`src/rtl/read_mem.sv`:
```
// read_mem: dumps the capture buffer to the host side, oldest sample first.
// It walks the buffer from the oldest location, issuing one synchronous read per word.
// Each word is offered on o_data/o_valid and is held until the downstream takes it.
// Optional feature: define READ_MEM_LAST_EN to add the o_last output, which marks
// the final word of a dump.
//
// Handshake (o_valid / o_ready):
//   o_valid rises only when o_data already holds the word being offered.
//   While o_valid=1 and o_ready=0, o_data and o_valid do not change.
//   A word is transferred on the rising clk edge where o_valid=1 and o_ready=1.
//   o_valid never falls without such a transfer, except on reset.

`ifndef DATA_WIDTH
`define DATA_WIDTH 8
`endif
`ifndef ADDR_WIDTH
`define ADDR_WIDTH 4
`endif

module read_mem #(
   parameter int DATA_WIDTH = `DATA_WIDTH,
   parameter int ADDR_WIDTH = `ADDR_WIDTH
) (
   input  logic                  clk,
   input  logic                  reset,
   input  logic                  start,
   input  logic [ADDR_WIDTH-1:0] waddr,
   input  logic                  primed,
   output logic [ADDR_WIDTH-1:0] raddr,
   input  logic [DATA_WIDTH-1:0] rdata,
   output logic [DATA_WIDTH-1:0] o_data,
   output logic                  o_valid,
   input  logic                  o_ready,
`ifdef READ_MEM_LAST_EN
   output logic                  o_last,
`endif
   output logic                  busy,
   output logic                  done
);

   localparam int MEMORY_SIZE = 2 ** ADDR_WIDTH;

   // Word counts need one extra bit so a full buffer (MEMORY_SIZE words) fits.
   localparam logic [ADDR_WIDTH:0] FULL_COUNT = (ADDR_WIDTH + 1)'(MEMORY_SIZE);
   localparam logic [ADDR_WIDTH:0] LAST_COUNT = (ADDR_WIDTH + 1)'(1);
   localparam logic [ADDR_WIDTH:0] ZERO_COUNT = '0;

   // ADDR: read address presented; WAIT: read data in flight;
   // SEND: word offered downstream; DONE: one-cycle completion pulse.
   typedef enum logic [2:0] {
      IDLE = 3'd0,
      ADDR = 3'd1,
      WAIT = 3'd2,
      SEND = 3'd3,
      DONE = 3'd4
   } state_t;

   state_t                state;
   state_t                next_state;

   logic [ADDR_WIDTH-1:0] rptr;
   logic [ADDR_WIDTH-1:0] rptr_inc;
   logic [ADDR_WIDTH:0]   remaining;

   logic [ADDR_WIDTH-1:0] start_ptr;
   logic [ADDR_WIDTH:0]   start_count;
   logic                  accept;

   // Once the buffer has wrapped, the oldest sample sits at the write pointer
   // and every location is valid. Before that, data runs from 0 up to waddr-1.
   assign start_ptr   = primed ? waddr : '0;
   assign start_count = primed ? FULL_COUNT : {1'b0, waddr};

   // The pointer wraps modulo MEMORY_SIZE through natural overflow.
   assign rptr_inc    = rptr + 1'b1;
   assign accept      = (state == SEND) && o_valid && o_ready;

   // State register.
   always_ff @(posedge clk or negedge reset) begin
      if (!reset) begin
         state <= IDLE;
      end else begin
         state <= next_state;
      end
   end

   // Next-state logic. start is only looked at in IDLE.
   always_comb begin
      next_state = state;
      case (state)
         IDLE: begin
            if (start) begin
               next_state = (start_count == ZERO_COUNT) ? DONE : ADDR;
            end
         end
         ADDR: next_state = WAIT;
         WAIT: next_state = SEND;
         SEND: begin
            if (accept) begin
               next_state = (remaining == LAST_COUNT) ? DONE : ADDR;
            end
         end
         DONE:    next_state = IDLE;
         default: next_state = IDLE;
      endcase
   end

   // Status outputs are decoded directly from the state.
   always_comb begin
      busy = 1'b0;
      done = 1'b0;
      busy = (state != IDLE);
      done = (state == DONE);
   end

   // Datapath: read pointer, word count, read address and output word register.
   always_ff @(posedge clk or negedge reset) begin
      if (!reset) begin
         rptr      <= '0;
         remaining <= '0;
         raddr     <= '0;
         o_data    <= '0;
         o_valid   <= 1'b0;
`ifdef READ_MEM_LAST_EN
         o_last    <= 1'b0;
`endif
      end else begin
         case (state)
            IDLE: begin
               // waddr and primed matter only on the edge that accepts start.
               if (start) begin
                  rptr      <= start_ptr;
                  raddr     <= start_ptr;
                  remaining <= start_count;
               end
            end
            WAIT: begin
               // The read issued in ADDR has returned; capture it and offer it.
               o_data  <= rdata;
               o_valid <= 1'b1;
`ifdef READ_MEM_LAST_EN
               o_last  <= (remaining == LAST_COUNT);
`endif
            end
            SEND: begin
               if (accept) begin
                  o_valid   <= 1'b0;
`ifdef READ_MEM_LAST_EN
                  o_last    <= 1'b0;
`endif
                  rptr      <= rptr_inc;
                  raddr     <= rptr_inc;
                  remaining <= remaining - 1'b1;
               end
            end
            default: begin
            end
         endcase
      end
   end

   // Properties of the output stream that must always hold.
   a_hold_while_stalled : assert property (
      @(posedge clk) disable iff (!reset)
         (o_valid && !o_ready) |=> (o_valid && $stable(o_data))
   );

   a_valid_only_in_send : assert property (
      @(posedge clk) disable iff (!reset)
         o_valid |-> (state == SEND)
   );

   a_done_single_cycle : assert property (
      @(posedge clk) disable iff (!reset)
         done |=> !done
   );

endmodule

```
`config.mk`:
```
export PLATFORM = ihp-sg13g2
export DESIGN_NAME = read_mem
export DESIGN_NICKNAME = d
export VERILOG_FILES = /design/src/rtl/read_mem.sv
export SDC_FILE = /design/constraint.sdc
export NUM_CORES = 1
export LEC_CHECK = 0
export ABC_AREA = 1
export BUFFER_PORTS_ARGS = -buffer_cell sg13g2_buf_2
export CAP_MARGIN = 10
export CORE_UTILIZATION = 32
export CTS_BUF_LIST = sg13g2_buf_8
export DETAILED_ROUTE_END_ITERATION = 16
export RECOVER_POWER = 100
export SYNTH_ARGS = -nofsm -noshare
export SYNTH_HDL_FRONTEND = slang
export SYNTH_SLANG_ARGS = --single-unit
```
`constraint.sdc`:
```
create_clock -name clk -period 1.17 [get_ports clk]
set_clock_uncertainty 0.05 [all_clocks]
set_input_delay 0.1755 -clock clk [delete_from_list [all_inputs] [get_ports clk]]
set_output_delay 0.1755 -clock clk [all_outputs]
set_load 0.02 [all_outputs]
```
==> metrics.txt, run 1 <==
grt Metal2 use=12.20%; Hold WC Path Type=in -> reg; net switching fraction of the power=about a third; Critical Path AT=1.01 ns; Seq pwr share=about half; Final Cell Area=approximately 2500 um2; relative slew slack=91.05%; Max Buffers Root-to-Sink=2; RR Endpoint=rptr[3]; slew at the pin closest to its max-slew limit=0.2244 ns; CTS tree=built; Tapcells=0; # Max-Cap Violations=0; Critical Path Sink=rptr[3]; PD cells=approximately 1300 nW/um2; ys flop type=dfrbpq_1; CTS root buffer=buf_8; cell count along the critical path=8; Worst setup EP type=flip-flop; R2R cell count=8; Int Power=roughly 0.0023 W; Final setup viols=0; max-fanout violation count=0; gpl congestion=roughly 0.46; Net Switching=roughly 0.0011 W; starting density of the core=between 30% and 40%; initial drt markers=64; layout cell share with drive strength beyond 1=16.48%; number of hold violations in the final report=0; post-synthesis instance area=between 2000 and 2500 um2; max-slew violation count=0; FF-to-FF Start=state[2]; Crit path largest cell delay=approximately 0.23 ns; Req. time, crit path=between 1 and 1.5 ns; syn avg cell area=between 15 and 20 um2; Reg area=approximately 1000 um2; reg2reg setup slack=~0.13 ns; most frequent CP cell=nand2_1; die width=115.0 um; grt Metal4 use=0.3298%; Fmax achieved=approximately 960 MHz; row cnt=20; cells after synthesis=around 130; synth warn=1; area delta synth->final=21.70%; fin crit share=between 80% and 90%; drt pass-1 iters=4; I/O pin total=32; die height=about 120 um; Final Worst Setup Slack=around 0.13 ns; Post-DP Area=~2400 um2; clock power share=15.3%; post-route setup TNS=0 ns; ANT nets after route=0; Final HPWL DP=3.102 mm; IR Drop Worst-Case VDD=~6300 uV; port bufs=31; total wire length=roughly 3.9 mm; register area share after synthesis=50.22%; GRT Metal3 Usage=~5.6%; # DRC=0; combinational share of power=between 30% and 40%; Worst-path clk slew=about 0.03 ns; hold_ws=~0.18 ns; Num CTS Buffers=5; Worst-Skew Late Latency=roughly 0.14 ns; vias post-DR=988; vias in the first global route=1025; area occupied by multi-input gates=~880 um2; average wire per standard cell=about 22 um; Static Leakage=approximately 230 nW; initial antenna violation count=0; via/cell ratio=~5.4; RSZ-0062 raised after global routing=no; Unique masters post-synth=23; Crit Path Class=reg -> reg; CP max-delay cell=dfrbpq_1; worst path bufs/invs=2; Top Family by Delay on Critical Path=simple AND/OR/NAND/NOR gates; Place WS=0.1028 ns; diode count=0; Critical Path Start Type=flip-flop; Syn Nets=150; fill count=407; CP cell instances=inv_4, nor2b_2, buf_2, nor2_1, nand2_1, nand2_1, nand2_1, nand2_1; CP Launch Point=state[2]; Final Critical Period=roughly 1.0 ns; outcome=completed; die area=approximately 13000 um2; flops & latches, synth=21; Congestion Overflow GR=0; first-pass GRT wire length=6.170 mm; H-Tree Level Count=2; largest net degree at the start of global routing=9; CP Max Fanout=7; GRT busiest layer=Metal2; Core Area=about 6000 um2; Post-layout nets=a little under 200; CTS Sinks=21; GR Util All Layers=under 10%
-- cells in the mapped netlist (2+ instances only) --
master | number | area [um2]
nor2_1 | 14 | 101.6
mux2_1 | 8 | 145.2
dfrbpq_1 | 21 | 1029
nand2b_1 | 4 | 36.29
inv_1 | 15 | 81.65
a21oi_1 | 10 | 90.72
nor2_2 | 3 | 32.66
xnor2_1 | 2 | 29.03
nor3_1 | 3 | 27.22
a22oi_1 | 3 | 32.55
nand2_1 | 24 | 174.2
o21ai_1 | 3 | 27.22
nand2_2 | 2 | 21.77
nand3_1 | 12 | 108.9
-- cell usage in the layout (no fill, tap or decap) --
cell | synthesis | layout
nand2_2 | 2 | 2
nor2_2 | 3 | 2
a21oi_1 | 10 | 10
inv_4 | 1 | 1
buf_1 | 1 | 25
xnor2_1 | 2 | 2
nor3_1 | 3 | 3
nand4_1 | 1 | 1
a22oi_1 | 3 | 3
nand2b_1 | 4 | 4
nor2_1 | 14 | 15
buf_2 | 1 | 19
dfrbpq_1 | 21 | 21
xor2_1 | 1 | 1
a21o_1 | 1 | 1
nor2b_1 | 1 | 1
o21ai_1 | 3 | 3
inv_1 | 15 | 18
mux2_1 | 8 | 8
nand2_1 | 24 | 24
buf_8 | 1 | 5
nand3_1 | 12 | 12
nor2b_2 | 1 | 1
-- flip-flops by register name (all words and copies together), names as in the netlist --
signal     cells
o_data         8
o_valid        1
remaining      5
rptr           4
state          3
-- per-layer routing --
metal,routed length (um),vias to the layer above
Metal1,-,549
Metal2,2454,426
Metal3,1407,13
Metal4,80,0
Metal5,0,-
-- worst min path at each step --
stage | cells past startpoint | slack [ns] | startpoint | to
2_1_floorplan | 0 | 0.22 | reset | o_data[0]
3_3_place_gp | 2 | 0.24 | o_valid | o_valid
3_5_place_dp | 2 | 0.25 | o_valid | o_valid
4_1_cts | 2 | 0.17 | rdata[2] | o_data[2]
5_1_grt | 2 | 0.17 | rdata[2] | o_data[2]
6_report | 2 | 0.18 | rdata[2] | o_data[2]
-- power by group through the flow --
stage	clock network [W]	logic, W	registers (W)
floorplan	0	0.000776	0.00171
global placement	0	0.00123	0.00162
detailed placement	0	0.00123	0.00163
CTS	0.000528	0.00125	0.00162
global route	0.000555	0.00140	0.00164
finish	0.000514	0.00122	0.00161
-- through the flow --
step	instances	power, W	util, %
global placement	171	0.002849	39.31
floorplan	133	0.002487	-
detailed placement	171	0.002861	39.31
global route	182	0.003595	41.39
CTS	179	0.003398	41.54
finish	182	0.003346	41.39
-- logic make-up (layout without fill, tap and decap cells) --
group,after synthesis,after routing,share of synthesized area [%]
and+or+nand+nor,65,65,26.13
buffers and inverters,19,68,6.466
muxes,8,8,7.086
DFF,21,21,50.22
xor gates and xnor gates,3,3,2.126
AOI/OAI and AO/OA,17,17,7.967
-- repair_timing --
item | in CTS | in global routing
setup buffers | 0 | 3
setup endpoints to repair | 0 | 4
hold buffers | 0 | 0
gates resized for setup | 0 | 1
-- cell type report --
class                   instances  area share [%]
repair buffers                 44           14.19
clock buffers                   5           4.731
clock inverters                 3          0.6550
inverters                      16           3.712
flip-flops and latches         21           41.27
multi-input cells              93           35.44
(Power assumes the default switching activity.)
==> run 2: changes to the inputs <==
CORE_MARGIN = 22   (was not set)
CTS_BUF_LIST = not set   (was sg13g2_buf_8)
==> metrics.txt, run 2 (synthesized netlist as in run 1, its figures left out) <==
ANT nets after route=0; Num CTS Buffers=5; average wire per standard cell=roughly 23 um; Place WS=0.09382 ns; max reg flops=8; GR Util All Layers=just under 4%; Finished Layout Cells=roughly 180; CTS Sinks=21; die width=124.0 um; Max Buffers Root-to-Sink=2; initial drt markers=28; Congestion Overflow GR=0; first-pass GRT wire length=between 6 and 7 mm; Hold WC Path Type=in -> reg; drt pass-1 iters=4; number of hold violations in the final report=0; # DRC=0; H-Tree Level Count=2; initial antenna violation count=0; Critical Path AT=about 1.1 ns; Hold Path Depth=2; Req. time, crit path=1.19 ns; CTS root buffer=buf_4; vias post-DR=roughly 1000; CTS tree=built; max-slew violation count=0; commonest cells after routing, fill and taps aside=buf_1 (26), nand2_1 (25), dfrbpq_1 (21); HP Start=rdata[3]; largest net degree at the start of global routing=9; Final Worst Setup Slack=just under 0.08 ns; vias in the first global route=roughly 1000; # hold bufs at CTS=0; Worst-path clk slew=0.04 ns; die height=about 120 um; hold_ws=0.1290 ns; Final setup viols=0; layout cell share with drive strength beyond 1=approximately 15%; Final Critical Period=approximately 1.1 ns; most common cell after layout, fill and taps aside=buf_1; Final HPWL DP=3.367 mm; Tapcells=0; diode count=0; Post-DP Area=about 2400 um2; outcome=completed; reg2reg setup slack=0.08 ns; PD cells=~1300 nW/um2; cell count after placement=170; Hold Path End=o_data[3]; row cnt=20; RSZ-0062 raised after global routing=no; area delta synth->final=19.22%; relative slew slack=slightly above 90%; Fmax achieved=914.9 MHz; total wire length=~4.2 mm; # resized after CTS=0; Final Cell Area=~2400 um2; slew at the pin closest to its max-slew limit=between 0.2 and 0.25 ns; I/O pin total=32; CP Max Fanout=8; die area=about 15000 um2; Critical Path Start Type=flip-flop; port bufs=31; FF-to-FF Start=state[0]; Largest regs=o_data x8, remaining x5, rptr x4; Worst setup EP type=flip-flop; max-fanout violation count=0; Core Area=between 6000 and 7000 um2; fin crit share=93.42%; Static Leakage=between 200 and 250 nW; Post-layout nets=~200; # Max-Cap Violations=0; via/cell ratio=5.503; gpl congestion=approximately 0.49; Reg with most FFs=o_data; Crit Path Class=reg -> reg; IR Drop Worst-Case VDD=16910 uV; starting density of the core=34.01%; post-route setup TNS=0 ns; Worst-Skew Late Latency=around 0.19 ns; RR Endpoint=rptr[2]; R2R cell count=7
[run 2: changes by cell type in the layout (fill, tap and decap cells not counted)]
cell	change
buf_1	+1
buf_8	-5
nand2_1	+1
nor2_2	+1
nor2_1	-1
nand2_2	-1
buf_2	-3
buf_4	+6
[run 2: worst max path at each step]
stage / cells after the start / start / end / slack, ns
6_report: 7 / state[0] / rptr[2] / 0.08
5_1_grt: 6 / state[1] / busy / 0.004
4_1_cts: 7 / state[0] / rptr[2] / 0.07
3_5_place_dp: 7 / state[0] / rptr[2] / 0.09
3_3_place_gp: 4 / state[1] / o_data[0] / 0.14
2_1_floorplan: 8 / state[2] / remaining[3] / 0.22
[run 2: area by class of cell]
class	count	area [um2]
fillers	399	3582
flip-flops and latches	21	1029
multi-input cells	93	883.6
repair buffers	43	348.4
inverters	16	92.53
clock buffers	5	72.58
clock inverters	3	16.33
[run 2: timing repair]
action / 4_1_cts / 5_1_grt
setup buffers: 0 / 3
hold endpoints to repair: 0 / 0
endpoints found under the setup margin: 0 / 2
[run 2: power breakdown]
| part | internal (W) | switching, W | total (W) |
|---|---|---|---|
| Combinational | 0.000521 | 0.000717 | 0.00124 |
| Sequential | 0.00144 | 0.000171 | 0.00161 |
| Clock | 0.000165 | 0.000167 | 0.000332 |
| Total | 0.00213 | 0.00106 | 0.00318 |
[run 2: stage by stage]
stage | power (W) | utilization, %
final | 0.003183 | 40.54
after CTS | 0.003237 | 40.72
after detailed placement | 0.002893 | 39.25
after global routing | 0.003408 | 40.54
after global placement | 0.002859 | 39.25
after floorplan | 0.002487 | -
[run 2: layer usage]
metal | part of all wire, % | routed length [um] | global-route usage (%)
Metal2 | 63 | 2665 | 11.61
Metal5 | 0 | 0 | 0
Metal3 | 35 | 1489 | 5.081
Metal4 | 1.5 | 65 | 0
[run 2: worst max-delay path, stage by stage, from the launching register on]
cell      delay, ns
dfrbpq_1       0.23
nand2_2        0.08
nor2b_2        0.12
nor2_1         0.10
nor2_2         0.14
buf_4          0.15
nor2_1         0.04
a21oi_1        0.07
==> run 3: changes to the inputs <==
ABC_AREA = 0   (was 1)
==> metrics.txt, run 3 <==
outcome=completed; initial drt markers=39; # DRC=0; Max Buffers Root-to-Sink=2; average wire per standard cell=24.55 um; Unique masters post-synth=29; GR Util All Layers=a little under 4%; Static Leakage=253.7 nW; Worst setup EP type=flip-flop; register area share after synthesis=about half; most common cell after layout, fill and taps aside=buf_1; IR Drop Worst-Case VDD=11770 uV; CTS tree=built; vias in the first global route=between 1000 and 1500; relative slew slack=around nine tenths; number of hold violations in the final report=0; Worst-Skew Late Latency=about 0.19 ns; die area=between 15000 and 20000 um2; # Max-Cap Violations=0; die width=around 130 um; first-pass GRT wire length=6.789 mm; vias post-DR=roughly 1100; Post-layout nets=194; # hold bufs at CTS=0; CP Max Fanout=6; Worst-path clk slew=0.04 ns; drt pass-1 iters=4; synth warn=1; CTS Sinks=21; post-route setup TNS=0 ns; PD cells=1070 nW/um2; I/O pin total=32; via/cell ratio=6.146; Top Metal Used=Metal4; cells after synthesis=around 120; total wire length=4.370 mm; Crit Path Class=reg -> reg; max reg flops=8; die height=about 130 um; routed wl Metal3=~2.2 mm; Req. time, crit path=approximately 1.2 ns; Num CTS Buffers=5; Final Cell Area=~2500 um2; max-slew violation count=0; Synth top cells by count=dfrbpq_1 (21), o21ai_1 (12), nand2_1 (10); Reg with most FFs=o_data; slew at the pin closest to its max-slew limit=0.2202 ns; area delta synth->final=19.95%; Final Critical Period=1.091 ns; Fmax achieved=a little over 900 MHz; ANT nets after route=0; fin crit share=about 93%; max-fanout violation count=0; row cnt=21; Post-DP Area=2437 um2; Synth area leader=dfrbpq_1; count leader, synth=dfrbpq_1; CTS root buffer=buf_4; flops & latches, synth=21; RSZ-0062 raised after global routing=no; Critical Path Start Type=flip-flop; wl on Metal2=about 2.1 mm; Core Area=6401 um2; gpl congestion=around 0.55; Metal4 WL=roughly 81 um; synth top area cells=dfrbpq_1 (49%), mux2_1 (7.8%), o21ai_1 (5.2%), nand2_1 (3.5%), nand3_1 (3.5%); H-Tree Level Count=2; syn avg cell area=approximately 17 um2; Largest regs=o_data x8, remaining x5, rptr x4; Syn Nets=141; initial antenna violation count=0; post-synth top area share=about 49%; commonest cells after routing, fill and taps aside=buf_1 (34), dfrbpq_1 (21), buf_2 (19); Final setup viols=0; largest net degree at the start of global routing=9; starting density of the core=between 30 and 40%; post-synthesis instance area=2101 um2; Critical Path AT=1.11 ns; diode count=0; Hold WC Path Type=in -> reg; ys flop type=dfrbpq_1; Congestion Overflow GR=0; layout cell share with drive strength beyond 1=approximately 15%; Final HPWL DP=3.572 mm; Tapcells=0; port bufs=31
[run 3: repair_timing]
| action | in CTS | in global routing |
|---|---|---|
| setup buffers | 0 | 3 |
| setup endpoints to repair | 0 | 5 |
| gates resized for setup | 0 | 2 |
[run 3: cell type report]
type,instances,area (um2)
clock buffers,5,72.58
multi-input cells,92,959.8
inverters,4,23.59
clock inverters,3,16.33
fillers,415,3881
repair buffers,53,419.1
flip-flops and latches,21,1029
[run 3: power by group]
group	internal [W]	switching (W)	total, W
Combinational	0.000385	0.000483	0.000868
Clock	0.000165	0.000162	0.000327
Sequential	0.00136	0.000137	0.00150
Total	0.00191	0.000782	0.00270
[run 3: path summary, 6_finish.rpt]
check / start / endpoint / slack (ns) / cells after the start
max: state[1] / remaining[0] / 0.08 / 6
min: rdata[3] / o_data[3] / 0.13 / 2
max reg2reg: state[1] / remaining[0] / 0.08 / 6
min reg2reg: rptr[2] / rptr[2] / 0.27 / 2
max in group asynchronous: reset / o_data[5] / 0.57 / 2
min in group asynchronous: reset / state[0] / 0.22 / 1
[run 3: logic make-up (layout without fill, tap and decap cells)]
kind of cell	Yosys count	in the layout	share of synthesized area, %
muxes	9	9	7.772
DFF	21	21	48.97
and+or+nand+nor	55	55	24.44
buffers and inverters	11	65	5.182
AOI/OAI and AO/OA	28	28	13.64
[run 3: stage by stage]
| step | hold WS (ns) | cells | worst slack, ns | total power [W] | utilization, % |
|---|---|---|---|---|---|
| floorplan | 0.2225 | 124 | 0.1606 | 0.002090 | - |
| global route | 0.1216 | 178 | 0.005242 | 0.002848 | 39.37 |
| global placement | 0.2521 | 167 | 0.09698 | 0.002393 | 38.07 |
| CTS | 0.1253 | 175 | 0.03853 | 0.002741 | 39.46 |
| detailed placement | 0.2418 | 167 | 0.07260 | 0.002407 | 38.07 |
| finish | 0.1287 | 178 | 0.07902 | 0.002697 | 39.37 |
[run 3: critical path, stage by stage (launching register included)]
cell,delay [ns]
dfrbpq_1,0.24
buf_1,0.13
and2_1,0.11
a22oi_1,0.12
buf_1,0.11
or4_1,0.18
nand3_1,0.04
[run 3: per-layer routing]
layer,up-vias,global-route usage (%)
Metal5,-,0
Metal4,0,0
Metal3,24,6.844
Metal2,502,9.364
Metal1,568,-
